$ cat src/rtl/dmem_host_loader.sv
// Host-side loader for the CPU data memory. It keeps the CPU in reset while it
// streams words in from the host, lets the CPU run for a fixed number of cycles,
// then puts the CPU back in reset and streams result words out to the host.
module dmem_host_loader #(
  parameter int unsigned N_LOAD     = 16,
  parameter int unsigned N_DUMP     = 16,
  parameter int unsigned RUN_CYCLES = 1000,
  parameter logic [31:0] LOAD_BASE  = 32'h0,
  parameter logic [31:0] DUMP_BASE  = 32'h0,
  parameter int unsigned ADDR_STEP  = 4
) (
  input  logic        clk,
  input  logic        rst,
  input  logic        start,
  input  logic        in_valid,
  output logic        in_ready,
  input  logic [31:0] in_data,
  output logic        cpu_rst,
  output logic        ext_memwr_sgn,
  output logic [31:0] ext_datamem_wr,
  output logic [31:0] ext_datamem_rd,
  input  logic [31:0] read_data,
  output logic        out_valid,
  input  logic        out_ready,
  output logic [31:0] out_data,
  output logic        busy,
  output logic        done
);

  localparam int unsigned LOAD_W = $clog2(N_LOAD + 1);
  localparam int unsigned DUMP_W = $clog2(N_DUMP + 1);
  localparam int unsigned RUN_W  = $clog2(RUN_CYCLES + 1);
  localparam logic [31:0] STEP   = 32'(ADDR_STEP);

  typedef enum logic [2:0] {
    S_IDLE,
    S_LOAD,
    S_DRAIN,
    S_RUN,
    S_DUMP_ADDR,
    S_DUMP_OUT,
    S_DONE
  } state_t;

  state_t            state_q, state_d;
  logic [LOAD_W-1:0] load_cnt_q, load_cnt_d;
  logic [DUMP_W-1:0] dump_cnt_q, dump_cnt_d;
  logic [RUN_W-1:0]  run_cnt_q, run_cnt_d;

  logic        in_ready_d;
  logic        cpu_rst_d;
  logic        memwr_d;
  logic [31:0] wr_d;
  logic [31:0] rd_d;
  logic        out_valid_d;
  logic [31:0] out_data_d;
  logic        busy_d;
  logic        done_d;

  // State, counters and all outputs are registered here.
  always_ff @(posedge clk or posedge rst) begin
    if (rst) begin
      state_q        <= S_IDLE;
      load_cnt_q     <= '0;
      dump_cnt_q     <= '0;
      run_cnt_q      <= '0;
      in_ready       <= 1'b0;
      cpu_rst        <= 1'b1;
      ext_memwr_sgn  <= 1'b0;
      ext_datamem_wr <= 32'h0;
      ext_datamem_rd <= 32'h0;
      out_valid      <= 1'b0;
      out_data       <= 32'h0;
      busy           <= 1'b0;
      done           <= 1'b0;
    end else begin
      state_q        <= state_d;
      load_cnt_q     <= load_cnt_d;
      dump_cnt_q     <= dump_cnt_d;
      run_cnt_q      <= run_cnt_d;
      in_ready       <= in_ready_d;
      cpu_rst        <= cpu_rst_d;
      ext_memwr_sgn  <= memwr_d;
      ext_datamem_wr <= wr_d;
      ext_datamem_rd <= rd_d;
      out_valid      <= out_valid_d;
      out_data       <= out_data_d;
      busy           <= busy_d;
      done           <= done_d;
    end
  end

  // Next-state and next-output logic; the write strobe is a one-cycle pulse per accept.
  always_comb begin
    state_d     = state_q;
    load_cnt_d  = load_cnt_q;
    dump_cnt_d  = dump_cnt_q;
    run_cnt_d   = run_cnt_q;
    in_ready_d  = in_ready;
    cpu_rst_d   = cpu_rst;
    memwr_d     = 1'b0;
    wr_d        = ext_datamem_wr;
    rd_d        = ext_datamem_rd;
    out_valid_d = out_valid;
    out_data_d  = out_data;
    busy_d      = busy;
    done_d      = done;

    case (state_q)
      S_IDLE, S_DONE: begin
        if (start) begin
          state_d    = S_LOAD;
          load_cnt_d = '0;
          in_ready_d = 1'b1;
          busy_d     = 1'b1;
          done_d     = 1'b0;
        end
      end

      S_LOAD: begin
        if (in_valid && in_ready) begin
          memwr_d    = 1'b1;
          wr_d       = in_data;
          rd_d       = LOAD_BASE + 32'(load_cnt_q) * STEP;
          load_cnt_d = load_cnt_q + LOAD_W'(1);
          if (load_cnt_q == LOAD_W'(N_LOAD - 1)) begin
            in_ready_d = 1'b0;
            state_d    = S_DRAIN;
          end
        end
      end

      // Final write is on the port this cycle; the port is parked before the CPU wakes.
      S_DRAIN: begin
        state_d   = S_RUN;
        cpu_rst_d = 1'b0;
        run_cnt_d = '0;
        wr_d      = 32'h0;
        rd_d      = 32'h0;
      end

      S_RUN: begin
        if (run_cnt_q == RUN_W'(RUN_CYCLES - 1)) begin
          state_d    = S_DUMP_ADDR;
          cpu_rst_d  = 1'b1;
          dump_cnt_d = '0;
          rd_d       = DUMP_BASE;
        end else begin
          run_cnt_d = run_cnt_q + RUN_W'(1);
        end
      end

      // Memory read is combinational from the address registered on entry.
      S_DUMP_ADDR: begin
        out_data_d  = read_data;
        out_valid_d = 1'b1;
        state_d     = S_DUMP_OUT;
      end

      S_DUMP_OUT: begin
        if (out_ready) begin
          out_valid_d = 1'b0;
          dump_cnt_d  = dump_cnt_q + DUMP_W'(1);
          if (dump_cnt_q == DUMP_W'(N_DUMP - 1)) begin
            state_d = S_DONE;
            busy_d  = 1'b0;
            done_d  = 1'b1;
            rd_d    = 32'h0;
          end else begin
            state_d = S_DUMP_ADDR;
            rd_d    = ext_datamem_rd + STEP;
          end
        end
      end

      default: begin
        state_d = S_IDLE;
      end
    endcase
  end

endmodule
$ cat config.mk
export PLATFORM = asap7
export DESIGN_NAME = dmem_host_loader
export DESIGN_NICKNAME = d
export VERILOG_FILES = /design/src/rtl/dmem_host_loader.sv
export SDC_FILE = /design/constraint.sdc
export NUM_CORES = 1
export LEC_CHECK = 0
export CORE_MARGIN = 1
export CORE_UTILIZATION = 57
export CORNER = TC
export DETAILED_ROUTE_END_ITERATION = 8
export DONT_BUFFER_PORTS = 1
export PLACE_DENSITY = 0.84
export SYNTH_ARGS = -nofsm -noshare
export SYNTH_HDL_FRONTEND = slang
export SYNTH_SLANG_ARGS = --single-unit
$ cat constraint.sdc
# times in ps, capacitances in fF
create_clock -name clk -period 580 [get_ports clk]
set_clock_uncertainty 10 [all_clocks]
set_input_delay 116 -clock clk [delete_from_list [all_inputs] [get_ports clk]]
set_output_delay 116 -clock clk [all_outputs]
set_load 5 [all_outputs]
==> summary.md, run 1 <==
| Metric | Value |
|---|---|
| Clock Tree Buf Depth | 2 |
| Synthesized area per cell | 0.144 sq um |
| Setup TNS | 0 ps |
| Pwr Total | 1120 uW |
| Final Hold Viols | 0 |
| Clock share of power | 0.238 |
| Kind of cell adding the most delay to the critical path | simple AND/OR/NAND/NOR gates |
| PwrDens | 11,300 nW/um^2 |
| Max Freq | 2.35 GHz |
| Outcome | complete, no violations |
| Sink Count | 123 |
| R2r worst-path depth | 6 |
| P&R area growth vs syn | 12.8% |
| Grt total ovfl | 0 |
| Slowest-stage cell, CP | DFFASRHQNx1 |
| Pint | 639 uW |
| DP Wirelength | about 1300 um |
| RSZ-0062 raised after global routing | false |
| Crit path max fanout | 19 |
| Least-Margin Pin Slew | 203 ps |
| Placed Cells | 794 |
| Initial core utilization | 0.583 |
| Clk Latency, worst-skew pair | 83 ps |
| R2r setup slk | 154 ps |
| # H-tree levels | 4 |
| Hold Path Class | in -> reg |
| Commonest cells in the synthesized netlist | DFFASRHQNx1 (123), INVx1 (122), NAND2x1 (48), OA21x2 (46), AO32x1 (42) |
| Asr flop ratio synth | 1.00 |
| TritonCTS clock tree | built |
| Final non-filler cell total | 825 |
| Register Area | 46.6 sq um |
| Wire per inst | approximately 2.1 um |
| Vias in the first global route | 5,472 |
| Clock root cell | BUFx4 |
| Cell type with the largest total area after synthesis | DFFASRHQNx1 |
| Sequential group share of total power | 0.329 |
| Top-level port count | 171 |
| CTS resizes | 0 |
| Leakage | 0.0621 uW |
| Combinational share of power | 0.433 |
| Routability cong. | 0.575 |
| Final setup vio count | 0 |
| CP Capture Type | flop |
| Fill count | 769 |
| Max-slew violations | 0 |
| Register area share after synthesis | 0.532 |
| Largest net degree at the start of global routing | 66 |
| Post-CTS Repair Setup Buffers | 0 |
| Switching share of total power | 0.429 |
| Max_slew headroom | 0.366 |
| N_diodes | 0 |
| Reg2Reg Launch Point | state_q[1] |
| Hold-fix buffer count after cts | 0 |
| GRT Total Usage | 0.102 |
| Top FF cell, synth | DFFASRHQNx1 |
| Port Buf Inserts | 0 |
| Share of layout cells above drive strength 1 | 0.174 |
| Netlist cell types | 32 |
| Worst Hold Depth | 1 |
| Register bit total from synthesis | 123 |
| Worst-path clk slew | 15 ps |
| WP data required | roughly 630 ps |
| Critical R2R Capture | ext_datamem_rd[21] |
| Nets | 792 |
| Tmin final | 426 ps |
| Sw Pwr | between 400 and 500 uW |
| Cells after Synth | ~610 |
| Synth warn | 1 |
| DR vias/cell | about 7.4 |
| WL final | 1770 um |
| Worst Setup Start Kind | flop |
| Rows | 45 |
| Detailed Routing Iterations Pass 1 | 4 |
| Synthesized area | between 80 and 90 sq um |
| HP Start | in_data[22] |
| DR iter-0 viols | roughly 250 |
| Worst-case hold path end point | ext_datamem_wr[22] |
| Final worst path period share | 0.734 |
| First-pass GRT wire length | 2750 um |
| Number of max-cap violations | 0 |
| Peak VDD IR | 2.95 mV |
| Buf/Inv on CP | 1 |
| Crit-path max cell delay | 94 ps |
| Worst setup path category | reg -> reg |
| Area fraction of the dominant cell type after synthesis | 0.532 |
| Antenna Nets Post-Route | 0 |
| Area occupied by multi-input gates | 33.2 sq um |
| Remaining routing DRC violations | 0 |
| Die area | 207 sq um |
| CP cell instances | INVx1 > OR3x1 > NOR2x1 > NAND2x1 > OR4x1 > OAI21x1 |
| Top cells by area, synth | DFFASRHQNx1 (53%), INVx1 (6.1%), AO32x1 (5.6%) |
| Critical path arrival | about 480 ps |
| Die height | 14.4 um |
| Die W | 14.4 um |
| Total number of vias | 6,115 |
| Core ar. | 150 sq um |
| Most common cell in the netlist | DFFASRHQNx1 |
| Inserted Clock Buffers | 17 |
-- area by class of cell --
cell class                      count  share of cell area
Sequential cell                   123               0.472
Multi-Input combinational cell    329               0.336
Tie cell                          125              0.0553
Inverter                          123              0.0549
Clock buffer                       23              0.0452
Tap cell                           90              0.0266
Clock inverter                      8             0.00664
Timing Repair Buffer                4             0.00354
-- stage by stage --
step	hold slack, ps	util	setup WS [ps]	area (sq um)
2_1_floorplan	45.1	-	213	93.0
3_3_place_gp	47.3	0.623	169	93.7
3_5_place_dp	48.2	0.623	160	93.7
4_1_cts	27.2	0.658	161	98.8
5_1_grt	23.3	0.658	138	98.8
6_report	28.5	0.658	154	98.8
-- cell usage in the layout (no fill, tap or decap), drive strengths merged, types with 3 or more instances in the layout --
cell and n:
AND2 13, OA21 46, NOR2 15, XOR2 3
OR5 3, OAI21 18, OR2 13, OR4 22
AO21 35, AO32 42, AND3 13, AOI21 8
XNOR2 4, NAND2 48, OR3 28, AND5 3
INV 131, DFFASRHQN 123, OA211 8, BUF 27
TIEHI 123
-- state kept, by name, summed over array words and instances, names as in the netlist --
name            count
done                1
state_q             3
cpu_rst             1
ext_datamem_rd     30
busy                1
ext_memwr_sgn       1
dump_cnt_q          5
out_valid           1
ext_datamem_wr     32
in_ready            1
run_cnt_q          10
load_cnt_q          5
out_data           32
-- metal layers --
layer  track usage  wire length, um  vias up
M6               0                0        0
M2           0.215              549     3319
M3           0.203              870      537
M1               -                -     2149
M7               0                0        -
M4          0.0449              244      110
M5          0.0432              107        0
-- kinds of logic (layout without fill, tap and decap cells) --
family,count (synthesis),in the layout,synth area share
AOI/OAI and AO/OA,161,161,0.197
and+or+nand+nor,161,161,0.169
buffers and inverters,153,158,0.0880
DFF,123,123,0.532
xor gates and xnor gates,7,7,0.0128
other,2,125,0.000999
-- worst max path at each step --
stage / start / to / slack, ps / cells past startpoint
floorplan: run_cnt_q[0] / ext_datamem_rd[17] / 213 / 9
global placement: state_q[1] / ext_datamem_rd[21] / 169 / 6
detailed placement: state_q[1] / ext_datamem_rd[10] / 160 / 6
CTS: state_q[1] / ext_datamem_rd[10] / 161 / 6
global route: state_q[1] / ext_datamem_rd[10] / 138 / 6
finish: state_q[1] / ext_datamem_rd[21] / 154 / 6
-- power groups by stage --
stage          Combinational [uW]  Clock [uW]  Sequential, uW
2_1_floorplan                 470           0             355
3_3_place_gp                  475           0             370
3_5_place_dp                  482           0             372
4_1_cts                       484         269             368
5_1_grt                       503         277             373
6_report                      486         267             368
Power figures use the tool's default switching activity.
==> run 2, diff against run 1 <==
- clock period: 580 -> 380 ps (I/O delays scaled with it)
==> summary.md, run 2 (synthesis gave the netlist of run 1 again) <==
| Metric | Value |
|---|---|
| Outcome | complete, no violations |
| Tmin final | 359 ps (-66.8 ps) |
| Detailed Routing Iterations Pass 1 | 4 (unchanged) |
| Rows | 45 (unchanged) |
| Die W | 14.4 um (unchanged) |
| WP data required | 431 ps (-198 ps) |
| Max-slew violations | 0 (unchanged) |
| Nets | 898 (+13%) |
| Worst setup endpoint | ext_datamem_rd[22] |
| Wire per inst | 2.08 um (-3.1%) |
| Fill count | 680 (-12%) |
| Peak VDD IR | 4.61 mV (+56%) |
| Buf/Inv on CP | 1 (unchanged) |
| Slowest-stage cell, CP | DFFASRHQNx1 |
| CP cell instances | OR3x2 > OR4x1 > AO32x1 > BUFx3 > NOR2x1 > AND5x1 > AO21x1 |
| Number of max-cap violations | 0 (unchanged) |
| Antenna Nets Post-Route | 0 (unchanged) |
| Worst slack at placement | 26.4 ps (-134 ps) |
| Most frequent cells in the layout | DFFASRHQNx1 (123), TIEHIx1 (123), INVx1 (121) |
| Max Freq | 2.79 GHz (+19%) |
| Area after DPL | 96.3 sq um (+2.8%) |
| DP Wirelength | 1390 um (+6.0%) |
| Share of layout cells above drive strength 1 | 0.279 (+0.105) |
| Kind of cell adding the most delay to the critical path | simple AND/OR/NAND/NOR gates |
| M3 wire len | 964 um (+11%) |
| Core ar. | 150 sq um (unchanged) |
| CP Capture Type | flop |
| Final setup margin | 21.2 ps (-133 ps) |
| Setup TNS | 0 ps (unchanged) |
| Critical R2R Capture | ext_datamem_rd[22] |
| Hold Path Class | in -> reg |
| Crit path max fanout | 10 (-9) |
| Crit-path max cell delay | 67 ps (-27 ps) |
| Worst Setup Start Kind | flop |
| Worst Setup SP | run_cnt_q[5] |
| Grt total ovfl | 0 (unchanged) |
| Sink Count | 123 (unchanged) |
| Least-Margin Pin Slew | 168 ps (-35.0 ps) |
| TritonCTS clock tree | built |
| CTS resizes | 0 (unchanged) |
| Top-level port count | 171 (unchanged) |
| Initial core utilization | 0.583 (unchanged) |
| Die area | 207 sq um (unchanged) |
| Clock Tree Buf Depth | 2 (unchanged) |
| Final Hold Viols | 0 (unchanged) |
| Wl on M2 | 575 um (+4.7%) |
| Hold-fix buffer count after cts | 66 (+66) |
| RSZ-0062 raised after global routing | false |
| DR vias/cell | 7.16 (-3.4%) |
| Placed Cells | 823 (+3.7%) |
| Port Buf Inserts | 0 (unchanged) |
| P&R area growth vs syn | 22.0% |
| GRT Total Usage | 0.114 (+0.0112) |
| Final instance area | 107 sq um (+8.2%) |
| N_diodes | 0 (unchanged) |
| Leakage | 0.0718 uW (+16%) |
| Inserted Clock Buffers | 17 (unchanged) |
| Clk Latency, worst-skew pair | 86 ps (+3 ps) |
| Reg2Reg Launch Point | run_cnt_q[5] |
| DR iter-0 viols | 160 (-37%) |
| # H-tree levels | 4 (unchanged) |
| Final worst path period share | 0.944 (+0.210) |
| Final non-filler cell total | 932 (+13%) |
| Largest net degree at the start of global routing | 50 (-24%) |
| Routability cong. | 0.581 (+1.0%) |
| Total number of vias | 6,675 (+9.2%) |
| Final setup vio count | 0 (unchanged) |
| Critical path arrival | 410 ps (-65 ps) |
| Clock root cell | BUFx4 |
| M4 wire length | 282 um (+16%) |
| Post-CTS Repair Setup Buffers | 0 (unchanged) |
| First-pass GRT wire length | 3060 um (+11%) |
| Die height | 14.4 um (unchanged) |
| Worst-path clk slew | 15 ps (about the same) |
| Largest regs | ext_datamem_wr x32, out_data x32, ext_datamem_rd x30 |
| PwrDens | 16,400 nW/um^2 (+44%) |
| Vias in the first global route | 6,219 (+14%) |
| Cell depth of the worst setup path | 7 (+1) |
| R2r setup slk | 21 ps (-133 ps) |
| Max_slew headroom | 0.475 (+0.109) |
| Remaining routing DRC violations | 0 (unchanged) |
| R2r worst-path depth | 7 (+1) |
| WL final | 1940 um (+9.5%) |
| Worst setup path category | reg -> reg |
## run 2: final cells by class
class	instances	area, sq um	area share
well taps	90	2.62	0.0246
tie cells	125	5.47	0.0512
clock inverters	12	1.08	0.0101
multi-input cells	329	33.2	0.311
repair buffers	110	8.62	0.0806
flip-flops and latches	123	46.6	0.436
clock buffers	20	3.85	0.0360
inverters	123	5.42	0.0508
## run 2: through the flow
step	util	power [uW]	hold slack, ps
final	0.711	1750	3.67
after global placement	0.641	1320	47.5
after global routing	0.711	1800	0.128
after CTS	0.706	1750	2.20
after detailed placement	0.641	1340	48.5
after floorplan	-	1260	45.1
## run 2: where the power goes
group          internal (uW)  leakage (uW)  switching (uW)
logic                    294        0.0451             518
clock network            224       0.00699             168
registers                471        0.0198            75.6
total                    989        0.0718             762
## run 2: worst register-to-register path: stages (launching register included)
cell and delay [ps]:
DFFASRHQNx1 67, OR3x2 40, OR4x1 45, AO32x1 44, BUFx3 28, NOR2x1 36, AND5x1 50, AO21x1 17
## run 2: metal layers
metal / part of all wire / GRT usage
M3: 0.50 / 0.232
M2: 0.30 / 0.240
M5: 0.061 / 0.0458
M4: 0.15 / 0.0415
M7: 0 / 0
M6: 0 / 0
## run 2: how the worst min path moves through the flow
| stage | startpoint | endpoint | slack, ps | depth (start not counted) |
|---|---|---|---|---|
| floorplan | ext_datamem_rd[31] | ext_datamem_rd[31] | 45 | 1 |
| CTS | out_ready | dump_cnt_q[0] | 2 | 2 |
| finish | in_data[12] | ext_datamem_wr[12] | 4 | 2 |
| detailed placement | out_valid | out_valid | 48 | 1 |
| global route | read_data[14] | out_data[14] | 0.1 | 2 |
| global placement | out_valid | out_valid | 47 | 1 |
==> run 3, diff against run 2 <==
- CORE_UTILIZATION: 57 -> 65
- PLACE_DENSITY: 0.84 -> 0.9
- clock period: 380 -> 422 ps (I/O delays scaled with it)
==> summary.md, run 3 (synthesis gave the netlist of run 1 again) <==
| Metric | Value |
|---|---|
| Core ar. | 131 sq um (-13%) |
| P&R area growth vs syn | 19.2% |
| Max Freq | 2.60 GHz (-6.7%) |
| RSZ-0062 raised after global routing | false |
| PwrDens | 15,200 nW/um^2 (-7.2%) |
| Final worst path period share | 0.912 (-0.0324) |
| Top-level port count | 171 (unchanged) |
| Routability cong. | 0.588 (+1.1%) |
| Fill count | 528 (-22%) |
| Pwr Total | 1590 uW (-9.3%) |
| DP Wirelength | 1300 um (-6.7%) |
| Port Buf Inserts | 0 (unchanged) |
| Clk Latency, worst-skew pair | 83 ps (-3 ps) |
| Grt total ovfl | 0 (unchanged) |
| Clock Tree Buf Depth | 2 (unchanged) |
| Peak VDD IR | 6.51 mV (+41%) |
| Crit path max fanout | 11 (+1) |
| Area occupied by multi-input gates | 33.2 sq um (unchanged) |
| Sw Pwr | 678 uW (-11%) |
| Wire per inst | 2.17 um (+4.4%) |
| Sequential group share of total power | 0.315 (+0.003) |
| Die W | 13.6 um (-5.5%) |
| TritonCTS clock tree | built |
| Clock root cell | BUFx4 |
| WL final | 1940 um (about the same) |
| Combinational share of power | 0.447 (-0.017) |
| GRT Total Usage | 0.129 (+0.0152) |
| Number of max-cap violations | 0 (unchanged) |
| Worst Setup SP | state_q[1] |
| WP data required | 474 ps (+43 ps) |
| Area after DPL | 94.3 sq um (-2.1%) |
| Share of layout cells above drive strength 1 | 0.250 (-0.0294) |
| Post-CTS Repair Setup Buffers | 0 (unchanged) |
| Final setup vio count | 0 (unchanged) |
| Detailed Routing Iterations Pass 1 | 4 (unchanged) |
| CP Capture Type | flop |
| Antenna Nets Post-Route | 0 (unchanged) |
| Max-slew violations | 0 (unchanged) |
| Final Hold Viols | 0 (unchanged) |
| Max_slew headroom | 0.543 (+0.0674) |
| Inserted Clock Buffers | 17 (unchanged) |
| Most frequent cells in the layout | DFFASRHQNx1 (123), TIEHIx1 (123), INVx1 (121) |
| Leakage | 0.0683 uW (-4.9%) |
| Nets | 865 (-3.7%) |
| Rows | 42 (-6.7%) |
| Vias in the first global route | 6,082 (-2.2%) |
| Final instance area | 104 sq um (-2.3%) |
| Initial core utilization | 0.669 (+0.0854) |
| Critical path arrival | 437 ps (+27 ps) |
| Total number of vias | 6,673 (-0.030%) |
| Reg2Reg Launch Point | state_q[1] |
| DR iter-0 viols | 292 (+83%) |
| Least-Margin Pin Slew | 146 ps (-21.6 ps) |
| Worst setup path category | reg -> reg |
| Die area | 185 sq um (-11%) |
| Largest net degree at the start of global routing | 55 (+10%) |
| DR vias/cell | 7.47 (+4.3%) |
| Clock share of power | 0.238 (+0.014) |
| N_diodes | 0 (unchanged) |
| Hold Slack | 4.76 ps (+1.09 ps) |
| CTS resizes | 0 (unchanged) |
| Worst-path clk slew | 14 ps (about the same) |
| # H-tree levels | 4 (unchanged) |
| Die height | 13.6 um (-5.5%) |
| Worst Setup Start Kind | flop |
| Setup TNS | 0 ps (unchanged) |
| Hold Path Class | in -> async |
| Outcome | complete, no violations |
| Tmin final | 385 ps (+26.0 ps) |
| Hold-fix buffer count after cts | 65 (-1.5%) |
| Register Area | 46.6 sq um (unchanged) |
| Pint | 910 uW (-8.0%) |
| Remaining routing DRC violations | 0 (unchanged) |
| First-pass GRT wire length | 3020 um (-1.2%) |
| Largest regs | ext_datamem_wr x32, out_data x32, ext_datamem_rd x30 |
| Sink Count | 123 (unchanged) |
| Switching share of total power | 0.427 (-0.00818) |
run 3: cell types whose count changed in the layout (fill, tap and decap cells not counted):
cell and change:
BUFx3 -21, BUFx2 -12, BUFx8 +4, INVx3 -3, INVx5 -3, INVx4 +2, BUFx10 +1, INVx6 -1
run 3: stage by stage:
step,instances,setup slack [ps],util
finish,893,37.2,0.797
global route,893,26.1,0.797
CTS,893,43.5,0.797
detailed placement,796,43.6,0.720
global placement,796,53.5,0.720
floorplan,730,54.7,-
run 3: layer usage:
| layer | share of wire | wire length (um) | vias up | track usage |
|---|---|---|---|---|
| M4 | 0.16 | 303 | 111 | 0.0505 |
| M7 | 0 | 0 | - | 0 |
| M6 | 0 | 0 | 2 | 0 |
| M5 | 0.054 | 104 | 2 | 0.0432 |
| M2 | 0.28 | 552 | 3566 | 0.272 |
| M1 | - | - | 2296 | - |
| M3 | 0.50 | 980 | 696 | 0.269 |
run 3: path summary, 6_finish.rpt:
check / endpoint / slack, ps / depth (start not counted)
min reg2reg: ext_datamem_rd[31] / 48 / 1
max: ext_datamem_rd[7] / 37 / 6
min in group clk: dump_cnt_q[0] / 12 / 2
min: out_data[24] / 5 / 1
max in group asynchronous: out_data[6] / 279 / 2
max reg2reg: ext_datamem_rd[7] / 37 / 6
run 3: layout make-up:
cell class / instances / area share
Clock inverter: 7 / 0.00586
Clock buffer: 25 / 0.0455
Sequential cell: 123 / 0.447
Tie cell: 125 / 0.0524
Tap cell: 84 / 0.0235
Multi-Input combinational cell: 329 / 0.318
Timing Repair Buffer: 77 / 0.0565
Inverter: 123 / 0.0519
run 3: power by group through the flow:
stage	clock network (uW)	registers (uW)	logic [uW]
after floorplan	0	488	646
after global placement	0	498	675
final	378	500	709
after CTS	381	497	698
after detailed placement	0	502	685
after global routing	392	505	735
run 3: worst max-delay path, stage by stage, from the launching register on:
cell and delay [ps]:
DFFASRHQNx1 93, INVx1 43, OR3x1 49, NOR2x1 43, NAND2x1 56, OR4x1 51, NAND2x1 14
